`src/rtl/maze_button_conditioner.sv`:
```
// -----------------------------------------------------------------------------
// maze_button_conditioner
//
// Purpose:
//   Front end for the maze core's direction inputs. It turns four raw, bouncy,
//   asynchronous push buttons into clean levels, so that the core sees exactly
//   one rising edge of "any button held" for each physical press.
//
//   Optional feature: define MAZE_AUTOREPEAT_EN to enable keyboard-style
//   auto-repeat. A single button held for REPEAT_DELAY cycles makes dir_out
//   drop to 0 for REPEAT_GAP cycles. After that, it is asserted for
//   REPEAT_PERIOD cycles between further gaps. When the macro is undefined,
//   dir_out simply follows the debounced state.
//
// Ports:
//   clk            in   1  clock, all state on rising edge
//   rst            in   1  asynchronous reset, active-high
//   btn_raw        in   4  raw buttons {right,left,down,up}, async, active-high
//   dir_out        out  4  conditioned directions, same bit order (registered)
//   any_held       out  1  OR of debounced state, unaffected by repeat gaps
//   repeat_active  out  1  high while auto-repeat is in GAP or REPEAT
// -----------------------------------------------------------------------------
module maze_button_conditioner #(
  parameter int DEBOUNCE_CYCLES = 16,
  parameter int REPEAT_DELAY    = 4096,
  parameter int REPEAT_PERIOD   = 1024,
  parameter int REPEAT_GAP      = 4
) (
  input  logic       clk,
  input  logic       rst,
  input  logic [3:0] btn_raw,
  output logic [3:0] dir_out,
  output logic       any_held,
  output logic       repeat_active
);

  localparam int CW = $clog2(DEBOUNCE_CYCLES + 1);

  if (DEBOUNCE_CYCLES < 2 || REPEAT_GAP < 3 || REPEAT_DELAY < 1 || REPEAT_PERIOD < 1) begin : g_bad_params
    $error("maze_button_conditioner: parameter out of range");
  end

  // ---------------------------------------------------------------------------
  // Two-flop synchronizer, then per-bit debounce counters
  // ---------------------------------------------------------------------------
  logic [3:0]    sync1_q, sync2_q;
  logic [3:0]    deb_q, deb_d;
  logic [CW-1:0] cnt_q [4];
  logic [CW-1:0] cnt_d [4];

  // The counter counts consecutive synced samples that disagree with the
  // debounced bit. Any agreeing sample restarts it, so a bounce shorter than
  // DEBOUNCE_CYCLES never gets through. The toggle fires on the sample that
  // would bring the count to DEBOUNCE_CYCLES. That means the counter never
  // holds that value, and so it cannot wrap.
  always_comb begin
    deb_d = deb_q;
    for (int b = 0; b < 4; b++) begin
      cnt_d[b] = '0;
      if (sync2_q[b] != deb_q[b]) begin
        if (cnt_q[b] == CW'(DEBOUNCE_CYCLES - 1)) begin
          deb_d[b] = ~deb_q[b];
        end else begin
          cnt_d[b] = cnt_q[b] + 1'b1;
        end
      end
    end
  end

  always_ff @(posedge clk or posedge rst) begin
    if (rst) begin
      sync1_q <= '0;
      sync2_q <= '0;
      deb_q   <= '0;
      for (int b = 0; b < 4; b++) cnt_q[b] <= '0;
    end else begin
      sync1_q <= btn_raw;
      sync2_q <= sync1_q;
      deb_q   <= deb_d;
      for (int b = 0; b < 4; b++) cnt_q[b] <= cnt_d[b];
    end
  end

  // Next values of the output registers
  logic [3:0] dir_d;
  logic       active_d;

`ifdef MAZE_AUTOREPEAT_EN
  // ---------------------------------------------------------------------------
  // Auto-repeat FSM
  // ---------------------------------------------------------------------------
  localparam int TMAX_A = (REPEAT_DELAY > REPEAT_PERIOD) ? REPEAT_DELAY : REPEAT_PERIOD;
  localparam int TMAX   = (TMAX_A > REPEAT_GAP) ? TMAX_A : REPEAT_GAP;
  localparam int TW     = $clog2(TMAX + 1);

  typedef enum logic [1:0] {S_IDLE, S_PRESSED, S_GAP, S_REPEAT} state_t;

  state_t        state_q, state_d;
  logic [TW-1:0] timer_q, timer_d;

  // State register
  always_ff @(posedge clk or posedge rst) begin
    if (rst) begin
      state_q <= S_IDLE;
      timer_q <= '0;
    end else begin
      state_q <= state_d;
      timer_q <= timer_d;
    end
  end

  // Next state. The FSM looks at the debounced value being loaded this cycle
  // (deb_d). As a result, state and dir_out move on the same edge as the
  // debounced bits, and no stale cycle appears in between.
  always_comb begin
    state_d = state_q;
    timer_d = timer_q;
    if (deb_d == 4'b0000) begin
      state_d = S_IDLE;
      timer_d = '0;
    end else if (deb_d != deb_q) begin
      // A newly pressed or changed combination restarts the hold timing.
      // This wins over any timer expiry in the same cycle.
      state_d = S_PRESSED;
      timer_d = '0;
    end else begin
      unique case (state_q)
        S_IDLE: begin
          state_d = S_PRESSED;
          timer_d = '0;
        end
        S_PRESSED: begin
          // The timer saturates at the delay, so a multi-button hold parks
          // here and never repeats.
          if (timer_q == TW'(REPEAT_DELAY - 1)) begin
            if ($onehot(deb_q)) begin
              state_d = S_GAP;
              timer_d = '0;
            end
          end else begin
            timer_d = timer_q + 1'b1;
          end
        end
        S_GAP: begin
          if (timer_q == TW'(REPEAT_GAP - 1)) begin
            state_d = S_REPEAT;
            timer_d = '0;
          end else begin
            timer_d = timer_q + 1'b1;
          end
        end
        S_REPEAT: begin
          if (timer_q == TW'(REPEAT_PERIOD - 1)) begin
            state_d = S_GAP;
            timer_d = '0;
          end else begin
            timer_d = timer_q + 1'b1;
          end
        end
        default: begin
          state_d = S_IDLE;
          timer_d = '0;
        end
      endcase
    end
  end

  // Outputs, taken from the next state so they can be registered glitch-free
  always_comb begin
    dir_d    = (state_d == S_GAP) ? 4'b0000 : deb_d;
    active_d = (state_d == S_GAP) || (state_d == S_REPEAT);
  end
`else
  always_comb begin
    dir_d    = deb_d;
    active_d = 1'b0;
  end
`endif

  // ---------------------------------------------------------------------------
  // Output registers: no combinational path from btn_raw to any output
  // ---------------------------------------------------------------------------
  logic [3:0] dir_q;
  logic       held_q;
  logic       active_q;

  always_ff @(posedge clk or posedge rst) begin
    if (rst) begin
      dir_q    <= '0;
      held_q   <= 1'b0;
      active_q <= 1'b0;
    end else begin
      dir_q    <= dir_d;
      held_q   <= |deb_d;
      active_q <= active_d;
    end
  end

  assign dir_out       = dir_q;
  assign any_held      = held_q;
  assign repeat_active = active_q;

endmodule

```
`config.mk`:
```
export PLATFORM = asap7
export DESIGN_NAME = maze_button_conditioner
export DESIGN_NICKNAME = d
export VERILOG_FILES = /design/src/rtl/maze_button_conditioner.sv
export SDC_FILE = /design/constraint.sdc
export NUM_CORES = 1
export LEC_CHECK = 0
export ABC_AREA = 1
export CORE_ASPECT_RATIO = 0.8
export CORE_MARGIN = 0.5
export CORE_UTILIZATION = 50
export CORNER = TC
export CTS_CLUSTER_DIAMETER = 40
export DETAILED_ROUTE_END_ITERATION = 10
export DONT_BUFFER_PORTS = 1
export PLACE_DENSITY = 0.74
export SYNTH_ARGS = -nofsm -noshare
export SYNTH_HDL_FRONTEND = slang
export SYNTH_SLANG_ARGS = --single-unit
```
`constraint.sdc`:
```
# times in ps, capacitances in fF
create_clock -name clk -period 195 [get_ports clk]
set_input_delay 19.5 -clock clk [delete_from_list [all_inputs] [get_ports clk]]
set_output_delay 19.5 -clock clk [all_outputs]
set_load 5 [all_outputs]
```
[Yosys cells after proc, flatten, opt, wreduce, memory -nomap -nowiden]
Cells that the tools add are included.
Widths: inputs -> output; s select.
Storage, ports and cells
  flip-flop bits (word level): 33
  input bits: 6
  output and inout bits: 6
  word-level logic and storage cells: 41
Cells by class
  $add $sub $neg: 4
  equal/unequal tests: 8
  muxes and demuxes: 16
  bitwise operators: 4
  reductions and logical operators: 1
Operators by type and width (number)
  $mux 5: 8
  $add 5x1->5 const B: 4
  $eq 5x4->1 const B: 4
  $mux 1: 8
  $ne 1x1->1: 4
  $not 1->1: 4
  $reduce_or 4->1: 1

[Depth between registers and ports, before layout]
Gate-level depths: netlist of run 1.
  depth in word-level cells: 4
  gate-level depth with buffers: 6
  depth with buffers taken out: 6

[Least setup slack after synthesis of run 1]
No wires, ideal clock.
  path kind: reg2reg
  start point: register cnt_q[5] in the netlist's numbering
  end point: register held_q (netlist: any_held)
  library setup time: 20.5 ps
  data arrival time: 167.5 ps
  data required time: 174.5 ps
  path slack: 7.1 ps
  stages on the path, launching flop included: 7
  buffers on the path: 0
  clock period less this slack: 187.9 ps
  cell sequence: DFFASRHQNx1 > NOR2x2 > NAND2x2 > OAI21x1 > OAI21x1 > NOR2x2 > NAND2x2
Between the ends
  word-level cells in the longest chain between the ends: 4
Ends and longest elaborated chain
  from (decl): RTL line 48  | logic [CW-1:0] cnt_q [4];
  $eq 5x4->1: RTL line 61  | if (cnt_q[b] == CW'(DEBOUNCE_CYCLES - 1)) begin
  $mux 1: RTL line 61
  $mux 1: RTL line 60  | if (sync2_q[b] != deb_q[b]) begin
  named net deb_d[2]: RTL line 47  | logic [3:0] deb_q, deb_d;
  $reduce_or 4->1: RTL line 194  | held_q <= |deb_d;
  to (signal assigned): RTL line 194
  to (decl): RTL line 184  | logic held_q;
The timed path passes the listed nets, and every way through them passes these cells.

[Final worst setup path of run 1]
  start point: register cnt_q[0] in the netlist's numbering
  end point: register held_q (netlist: any_held)
The elaborated chain is that of the path after synthesis.

==> impl_metrics.env, run 1 <==
export IMPL_status="finished clean"
export IMPL_post_route_drc_count=0
export IMPL_startpoint="cnt_q[0]"
export IMPL_cp_max_fo=3
export IMPL_dr_wl_m3_um=162
export IMPL_gp_congestion=0.523
export IMPL_drive_above_1_share=0.376
export IMPL_initial_utilization=0.522
export IMPL_wl_per_cell_um=1.20
export IMPL_ys_seq_area_frac=0.579
export IMPL_io_pins=12
export IMPL_layout_common_cells="DFFASRHQNx1 (33), TIEHIx1 (33), BUFx2 (24)"
export IMPL_hp_class="in2async"
export IMPL_fin_nets=207
export IMPL_r2r_start="cnt_q[0]"
export IMPL_worst_slack_ps=0.832
export IMPL_placed_area_sq_um=25.2
export IMPL_worstReg2RegEnd="any_held"
export IMPL_path_clk_slew_ps=31
export IMPL_final_hold_violation_count=0
export IMPL_cts_tree="built"
export IMPL_final_area_sq_um=27.6
export IMPL_final_cells=244
export IMPL_core_area_sq_um=41.3
export IMPL_cts_sinks=33
export IMPL_rsz0062_at_grt="yes"
export IMPL_die_w_um=8.35
export IMPL_place_ws_ps=4.67
export IMPL_cp_endpoint="any_held"
export IMPL_syn_inst=129
export IMPL_syn_area_sq_um=21.6
export IMPL_cts_htree_levels=2
export IMPL_antenna_cells=0
export IMPL_io_buffers=0
export IMPL_syn_area_per_cell_sq_um=0.167
export IMPL_synth_seq_cells=33
export IMPL_cts_made_buffers=5
export IMPL_drt_wl_total_um=294
export IMPL_drt_pass1_iterations=4
export IMPL_reg2reg_depth=6
export IMPL_dp_cells=214
export IMPL_die_area_sq_um=57.4
export IMPL_cp_end_kind="flop"
export IMPL_grt_max_degree=34
export IMPL_track_usage=0.0731
export IMPL_cts_root_buf="BUFx2"
export IMPL_final_setup_tns_ps=0
export IMPL_via_per_inst=5.24
export IMPL_syn_to_final_growth_pct=27.8
export IMPL_crit_type="reg2reg"
export IMPL_finalSetupViolCount=0
export IMPL_crit_arrival_ps=227
export IMPL_synth_cell_types=18
export IMPL_power_density_nw_per_um2=11000
export IMPL_cap_violations=0
export IMPL_grt_pass1_vias=1315
export IMPL_reg2reg_slack_ps=0.8
export IMPL_dpl_hpwl_um=210
export IMPL_clk_latency_ps=51
export IMPL_worstMarginPinSlew_ps=98.5
export IMPL_std_cell_rows=21
export IMPL_final_max_slew_viol_count=0
export IMPL_critPathLaunchType="flop"
export IMPL_vias=1279
export IMPL_m2_length_um=107
export IMPL_p_leak_nw=18.3
export IMPL_drt_iter0_drc=15
export IMPL_min_period_over_period=0.996
export IMPL_overflow=0
export IMPL_cts_path_max_buffers=2
export IMPL_detail_route_antenna_nets=0
export IMPL_cp_required_ps=228
export IMPL_dr_max_layer_used="M5"
export IMPL_maxSlewHeadroom=0.692
export IMPL_finalCriticalPeriod_ps=194
export IMPL_ir_drop_mv=3.46
export IMPL_dieHeight_um=6.88
export IMPL_skew_ps=5.18
export IMPL_yosysWarnings=1
export IMPL_routed_wl_m4_um=15
export IMPL_grt_pass1_wl_um=528
export IMPL_max_freq_ghz=5.15
## kinds of logic (layout without fill, tap and decap cells)
| logic type | after synthesis | in the layout | synth area share |
|---|---|---|---|
| AND/OR/NAND/NOR | 55 | 55 | 0.271 |
| flip-flops | 33 | 33 | 0.579 |
| buffers and inverters | 23 | 64 | 0.0533 |
| AO/OA/AOI/OAI | 12 | 12 | 0.0621 |
| XOR/XNOR | 4 | 4 | 0.0297 |
| other | 2 | 34 | 0.00405 |
## critical path, stage by stage, from the launching register on
cell         delay (ps)
DFFASRHQNx1          75
NOR2x2               26
NAND2x2              16
OAI21x1              12
OAI21x1              14
NOR2x2               18
NAND2x2              13
## layout make-up
class                      count  area [sq um]
inverter                      22          1.08
timing repair buffer          34          2.71
tie                           34          1.49
clock buffer                   7         0.612
multi-input combinational     71          7.90
tap                           42          1.22
sequential                    33          12.5
fill                         190          13.7
clock inverter                 1        0.0729
## metrics by stage
step / hold WS, ps / total power (W) / util
after CTS: 13.4 / 0.000301 / 0.658
after floorplan: 9.12 / 0.000175 / -
final: 14.8 / 0.000303 / 0.668
after detailed placement: 9.16 / 0.000183 / 0.610
after global routing: 11.3 / 0.000313 / 0.668
after global placement: 9.15 / 0.000182 / 0.610
## state kept, by name, indices dropped and copies added (netlist names)
signal    count
any_held      1
cnt_q        20
dir_out       4
sync1_q       4
sync2_q       4
## timing repair
item                       in CTS  in global routing
hold endpoints to repair       37                  0
gates resized for setup         0                  1
setup endpoints to repair       1                  3
pin swaps                       1                  2
cloned                          0                  0
setup buffers                   0                  4
hold buffers                   18                  0
## cell usage after synthesis, drive strengths merged
| master | count | area (sq um) |
|---|---|---|
| AND2 | 8 | 0.700 |
| TIEHI | 1 | 0.0437 |
| NAND3 | 4 | 0.642 |
| XOR2 | 4 | 0.642 |
| DFFASRHQN | 33 | 12.5 |
| NOR2 | 14 | 1.75 |
| NAND2 | 13 | 1.37 |
| TIELO | 1 | 0.0437 |
| OR3 | 4 | 0.350 |
| OAI21 | 8 | 0.933 |
| INV | 22 | 1.08 |
| AND3 | 12 | 1.05 |
| BUF | 1 | 0.0729 |
| OA21 | 4 | 0.408 |
## per-layer routing
| layer | global-route usage | up-vias |
|---|---|---|
| M1 | - | 503 |
| M2 | 0.155 | 721 |
| M3 | 0.151 | 43 |
| M4 | 0.0258 | 12 |
| M5 | 0.0277 | 0 |
| M6 | 0 | 0 |
| M7 | 0 | - |
## how the worst min path moves through the flow
stage               start         end  slack (ps)  cells past startpoint
2_1_floorplan  btn_raw[0]  sync1_q[0]           9                      0
3_3_place_gp   btn_raw[0]  sync1_q[0]           9                      0
3_5_place_dp   btn_raw[1]  sync1_q[1]           9                      0
4_1_cts        btn_raw[2]  sync1_q[2]          13                      4
5_1_grt        btn_raw[0]  sync1_q[0]          11                      4
6_report              rst    cnt_q[4]          15                      4
## report_power, final
| part | leakage [nW] | total, W | switching (W) | internal [W] |
|---|---|---|---|---|
| clock | 0.725 | 0.000116 | 0.0000658 | 0.0000503 |
| combinational | 12.4 | 0.0000411 | 0.0000220 | 0.0000191 |
| sequential | 5.16 | 0.000146 | 0.00000768 | 0.000138 |
Power figures use the tool's default switching activity.
==> run 2: changes to the inputs <==
Settings changed: CORE_UTILIZATION 50 to 55, PLACE_DENSITY 0.74 to 0.8, RECOVER_POWER set to 50, SKIP_CTS_REPAIR_TIMING set to 1.
==> run 2 against run 1 <==
Combinational power is 6.1% lower. Sequential power hardly changed. Die area is 7.9% lower. Count of clock-buffer cells in the layout is 1 higher. Via count is 2.5% lower. Final cell count is 2.0% lower. Non-clock buffer count is 3 lower. Utilization is 6.5 points higher. Register-to-register slack hardly changed. Clock skew is 0.15 ps lower.
==> impl_metrics.env, run 2 (synthesized netlist as in run 1, its figures left out) <==
export IMPL_status="finished clean"
export IMPL_final_area_sq_um=27.4
export IMPL_antenna_cells=0
export IMPL_power_density_nw_per_um2=11800
export IMPL_grt_pass1_vias=1204
export IMPL_cp_end_kind="flop"
export IMPL_n_fill_cell=175
export IMPL_overflow=0
export IMPL_cts_path_max_buffers=2
export IMPL_maxSlewHeadroom=0.560
export IMPL_largest_reg_flops=20
export IMPL_crit_chain="NOR2x2 -> NAND2x2 -> OAI21x1 -> OAI21x1 -> NOR2x2 -> NAND2x2"
export IMPL_regMostFlops="cnt_q"
export IMPL_critPathLaunchType="flop"
export IMPL_cts_tree="built"
export IMPL_cts_root_buf="BUFx2"
export IMPL_fin_nets=204
export IMPL_crit_type="reg2reg"
export IMPL_layout_common_cells="DFFASRHQNx1 (33), TIEHIx1 (33), BUFx2 (25)"
export IMPL_std_cell_rows=20
export IMPL_path_clk_slew_ps=31
export IMPL_io_pins=12
export IMPL_cp_depth=6
export IMPL_min_period_over_period=0.998
export IMPL_cts_made_buffers=5
export IMPL_worst_slack_ps=0.387
export IMPL_initial_utilization=0.579
export IMPL_dieHeight_um=6.60
export IMPL_die_w_um=8.01
export IMPL_gp_congestion=0.501
export IMPL_cap_violations=0
export IMPL_vias=1247
export IMPL_drt_wl_total_um=287
export IMPL_core_area_sq_um=37.3
export IMPL_path_buf_inv=0
export IMPL_final_max_slew_viol_count=0
export IMPL_syn_to_final_growth_pct=26.7
export IMPL_grt_pass1_wl_um=499
export IMPL_io_buffers=0
export IMPL_grt_max_degree=34
export IMPL_power_total_w=0.000324
export IMPL_hold_depth=4
export IMPL_crit_arrival_ps=229
export IMPL_reg2reg_depth=6
export IMPL_drt_iter0_drc=34
export IMPL_die_area_sq_um=52.9
export IMPL_rsz0062_at_grt="yes"
export IMPL_worstMarginPinSlew_ps=141
export IMPL_placed_area_sq_um=25.0
export IMPL_drt_pass1_iterations=2
export IMPL_critPathMaxStageDelay_ps=81
export IMPL_skew_ps=5.02
export IMPL_finalSetupViolCount=0
export IMPL_via_per_inst=5.22
export IMPL_place_ws_ps=0.268
export IMPL_p_leak_nw=18.1
export IMPL_wl_per_cell_um=1.20
export IMPL_cts_sinks=33
export IMPL_cp_required_ps=230
export IMPL_track_usage=0.0769
export IMPL_final_hold_violation_count=0
export IMPL_hp_class="in2reg"
export IMPL_detail_route_antenna_nets=0
export IMPL_slowest_stage="DFFASRHQNx1"
export IMPL_drive_above_1_share=0.362
export IMPL_final_setup_tns_ps=0
export IMPL_cts_htree_levels=2
export IMPL_cp_max_fo=4
export IMPL_clk_latency_ps=52
export IMPL_ir_drop_mv=4.36
export IMPL_max_freq_ghz=5.14
export IMPL_post_route_drc_count=0
export IMPL_finalCriticalPeriod_ps=195
export IMPL_dpl_hpwl_um=211
export IMPL_crit_family="flip-flops"
run 2: layout make-up:
class	count	area [sq um]	share of cell area
Sequential cell	33	12.5	0.457
Clock buffer	8	0.846	0.0309
Inverter	22	1.08	0.0394
Tie cell	34	1.49	0.0543
Tap cell	40	1.17	0.0426
Timing Repair Buffer	31	2.43	0.0890
Multi-Input combinational cell	71	7.84	0.287
run 2: path summary, 6_finish.rpt:
check / startpoint / endpoint / slack (ps)
max: cnt_q[0] / any_held / 0.4
min: btn_raw[3] / sync1_q[3] / 14
max reg2reg: cnt_q[0] / any_held / 0.4
min reg2reg: sync1_q[3] / sync2_q[3] / 46
max in group asynchronous: rst / cnt_q[1] / 134
min in group asynchronous: rst / cnt_q[5] / 29
run 2: power breakdown:
| part | total [W] | leakage, nW | switching [W] | internal [W] |
|---|---|---|---|---|
| Clock | 0.000139 | 1.02 | 0.0000656 | 0.0000737 |
| Sequential | 0.000146 | 5.16 | 0.00000813 | 0.000138 |
| Combinational | 0.0000386 | 11.9 | 0.0000211 | 0.0000175 |
| Total | 0.000324 | 18.1 | 0.0000948 | 0.000229 |
run 2: worst register-to-register path: stages, from the launching register on:
cell and delay, ps:
DFFASRHQNx1 81, NOR2x2 26, NAND2x2 16, OAI21x1 13, OAI21x1 14, NOR2x2 17, NAND2x2 11
run 2: metrics by stage:
step / hold WS, ps / util / instances
3_3_place_gp: 9.15 / 0.671 / 211
6_report: 13.9 / 0.733 / 239
4_1_cts: -55.3 / 0.694 / 219
2_1_floorplan: 9.12 / - / 161
5_1_grt: 9.40 / 0.733 / 239
3_5_place_dp: 9.16 / 0.671 / 211
run 2: metal layers:
metal	wire (um)	vias to the layer above	GRT usage
M6	0	0	0
M5	9	0	0.0361
M3	154	46	0.155
M4	20	13	0.0383
M2	102	691	0.152
M7	0	-	0
M1	-	497	-
==> run 3: changes to the inputs <==
Settings changed: CELL_PAD_IN_SITES_DETAIL_PLACEMENT set to 1, CELL_PAD_IN_SITES_GLOBAL_PLACEMENT set to 1, CORE_UTILIZATION 55 to 46.
==> run 3 against run 2 <==
Critical path depth unchanged. Routed wire length up 17%. Die area up 17%. Sequential power about the same. Design area up 2.0%. Fmax up 1.5%. Final cell count up 3.3%. Hold slack better by 1.0 ps. Critical endpoint unchanged. Highest routed layer unchanged.
==> impl_metrics.env, run 3 (synthesized netlist as in run 1, its figures left out) <==
export IMPL_antenna_cells=0
export IMPL_dieHeight_um=7.13
export IMPL_reg2reg_depth=6
export IMPL_status="finished clean"
export IMPL_worst_slack_ps=3.30
export IMPL_worstReg2RegEnd="any_held"
export IMPL_fin_nets=208
export IMPL_ir_drop_mv=4.98
export IMPL_via_per_inst=5.21
export IMPL_drt_iter0_drc=20
export IMPL_final_hold_violation_count=0
export IMPL_drt_pass1_iterations=3
export IMPL_reg2reg_slack_ps=3
export IMPL_initial_utilization=0.477
export IMPL_rsz0062_at_grt="yes"
export IMPL_detail_route_antenna_nets=0
export IMPL_cp_depth=6
export IMPL_crit_type="reg2reg"
export IMPL_power_total_w=0.000335
export IMPL_path_clk_slew_ps=32
export IMPL_max_freq_ghz=5.22
export IMPL_worstMarginPinSlew_ps=139
export IMPL_overflow=0
export IMPL_cts_tree="built"
export IMPL_gp_congestion=0.502
export IMPL_die_w_um=8.66
export IMPL_crit_arrival_ps=225
export IMPL_dp_cells=215
export IMPL_p_sw_w=0.0000965
export IMPL_comb_power_share=0.125
export IMPL_io_pins=12
export IMPL_cp_max_fo=3
export IMPL_post_route_drc_count=0
export IMPL_die_area_sq_um=61.7
export IMPL_place_ws_ps=2.88
export IMPL_core_area_sq_um=45.2
export IMPL_final_cells=247
export IMPL_finalCriticalPeriod_ps=192
export IMPL_drive_above_1_share=0.374
export IMPL_layout_common_cells="DFFASRHQNx1 (33), TIEHIx1 (33), BUFx2 (24)"
export IMPL_cp_end_kind="flop"
export IMPL_std_cell_rows=22
export IMPL_clkPwrFrac=0.442
export IMPL_power_density_nw_per_um2=12000
export IMPL_wl_per_cell_um=1.36
export IMPL_netSwitchingFraction=0.288
export IMPL_syn_to_final_growth_pct=29.2
export IMPL_skew_ps=5.13
export IMPL_cts_root_buf="BUFx2"
export IMPL_hp_class="in2reg"
export IMPL_grt_max_degree=34
export IMPL_vias=1286
export IMPL_finalSetupViolCount=0
export IMPL_grt_pass1_wl_um=534
export IMPL_crit_chain="NOR2x2 -> NAND2x2 -> OAI21x1 -> OAI21x1 -> NOR2x2 -> NAND2x2"
export IMPL_clk_latency_ps=51
export IMPL_critPathMaxStageDelay_ps=73
export IMPL_critPathLaunchType="flop"
export IMPL_drt_wl_total_um=335
export IMPL_p_leak_nw=18.8
export IMPL_regMostFlops="cnt_q"
export IMPL_dpl_hpwl_um=232
export IMPL_internal_power_w=0.000238
export IMPL_maxSlewHeadroom=0.567
export IMPL_startpoint="cnt_q[15]"
export IMPL_min_period_over_period=0.983
export IMPL_cts_path_max_buffers=2
export IMPL_cts_htree_levels=2
export IMPL_r2r_start="cnt_q[15]"
export IMPL_final_util=0.617
export IMPL_largest_reg_flops=20
export IMPL_cp_endpoint="any_held"
export IMPL_cp_required_ps=228
export IMPL_cap_violations=0
export IMPL_min_delay_start="btn_raw[1]"
export IMPL_path_buf_inv=0
export IMPL_final_max_slew_viol_count=0
export IMPL_crit_family="flip-flops"
export IMPL_io_buffers=0
export IMPL_cts_made_buffers=5
export IMPL_power_share_sequential=0.434
export IMPL_grt_pass1_vias=1241
export IMPL_track_usage=0.0713
export IMPL_cts_sinks=33
export IMPL_slowest_stage="DFFASRHQNx1"
[run 3: cell types whose count changed in the layout (fill, tap and decap cells not counted), sizes merged]
cell	change
BUF	+4
[run 3: power by group through the flow]
stage / clock network (W) / logic [W] / registers, W
6_report: 0.000148 / 0.0000418 / 0.000145
5_1_grt: 0.000156 / 0.0000443 / 0.000146
4_1_cts: 0.000150 / 0.0000323 / 0.000146
3_5_place_dp: 0 / 0.0000321 / 0.000150
3_3_place_gp: 0 / 0.0000316 / 0.000150
2_1_floorplan: 0 / 0.0000236 / 0.000151
[run 3: metal layers]
metal  up-vias  wire [um]  global-route usage
M7           -          0                   0
M6           0          0                   0
M5           0         12              0.0356
M4          12         17              0.0277
M3          37        179               0.146
M2         732        125               0.142
M1         505          -                   -
[run 3: metrics by stage]
step	instance area, sq um	TNS [ps]	hold slack (ps)
after floorplan	23.0	0	9.12
after global placement	25.2	0	9.15
after detailed placement	25.2	0	9.15
after CTS	26.1	-1.90	-55.1
after global routing	27.9	-3.23	10.5
final	27.9	0	14.9
[run 3: layout make-up]
cell class	count	area, sq um
multi-input cells	71	7.84
repair buffers	35	2.78
fillers	328	17.3
inverters	22	1.08
flip-flops and latches	33	12.5
well taps	44	1.28
tie cells	34	1.49
clock buffers	8	0.919
[run 3: how the worst min path moves through the flow]
stage          slack (ps)  cells after the start          to
3_5_place_dp            9                      0  sync1_q[3]
2_1_floorplan           9                      0  sync1_q[0]
6_report               15                      4  sync1_q[1]
3_3_place_gp            9                      0  sync1_q[0]
4_1_cts               -55                      0  sync1_q[0]
5_1_grt                10                      4  sync1_q[1]
[run 3: worst reg2reg max path: stages (launching register included)]
cell and delay (ps):
DFFASRHQNx1 73, NOR2x2 25, NAND2x2 18, OAI21x1 13, OAI21x1 14, NOR2x2 19, NAND2x2 11
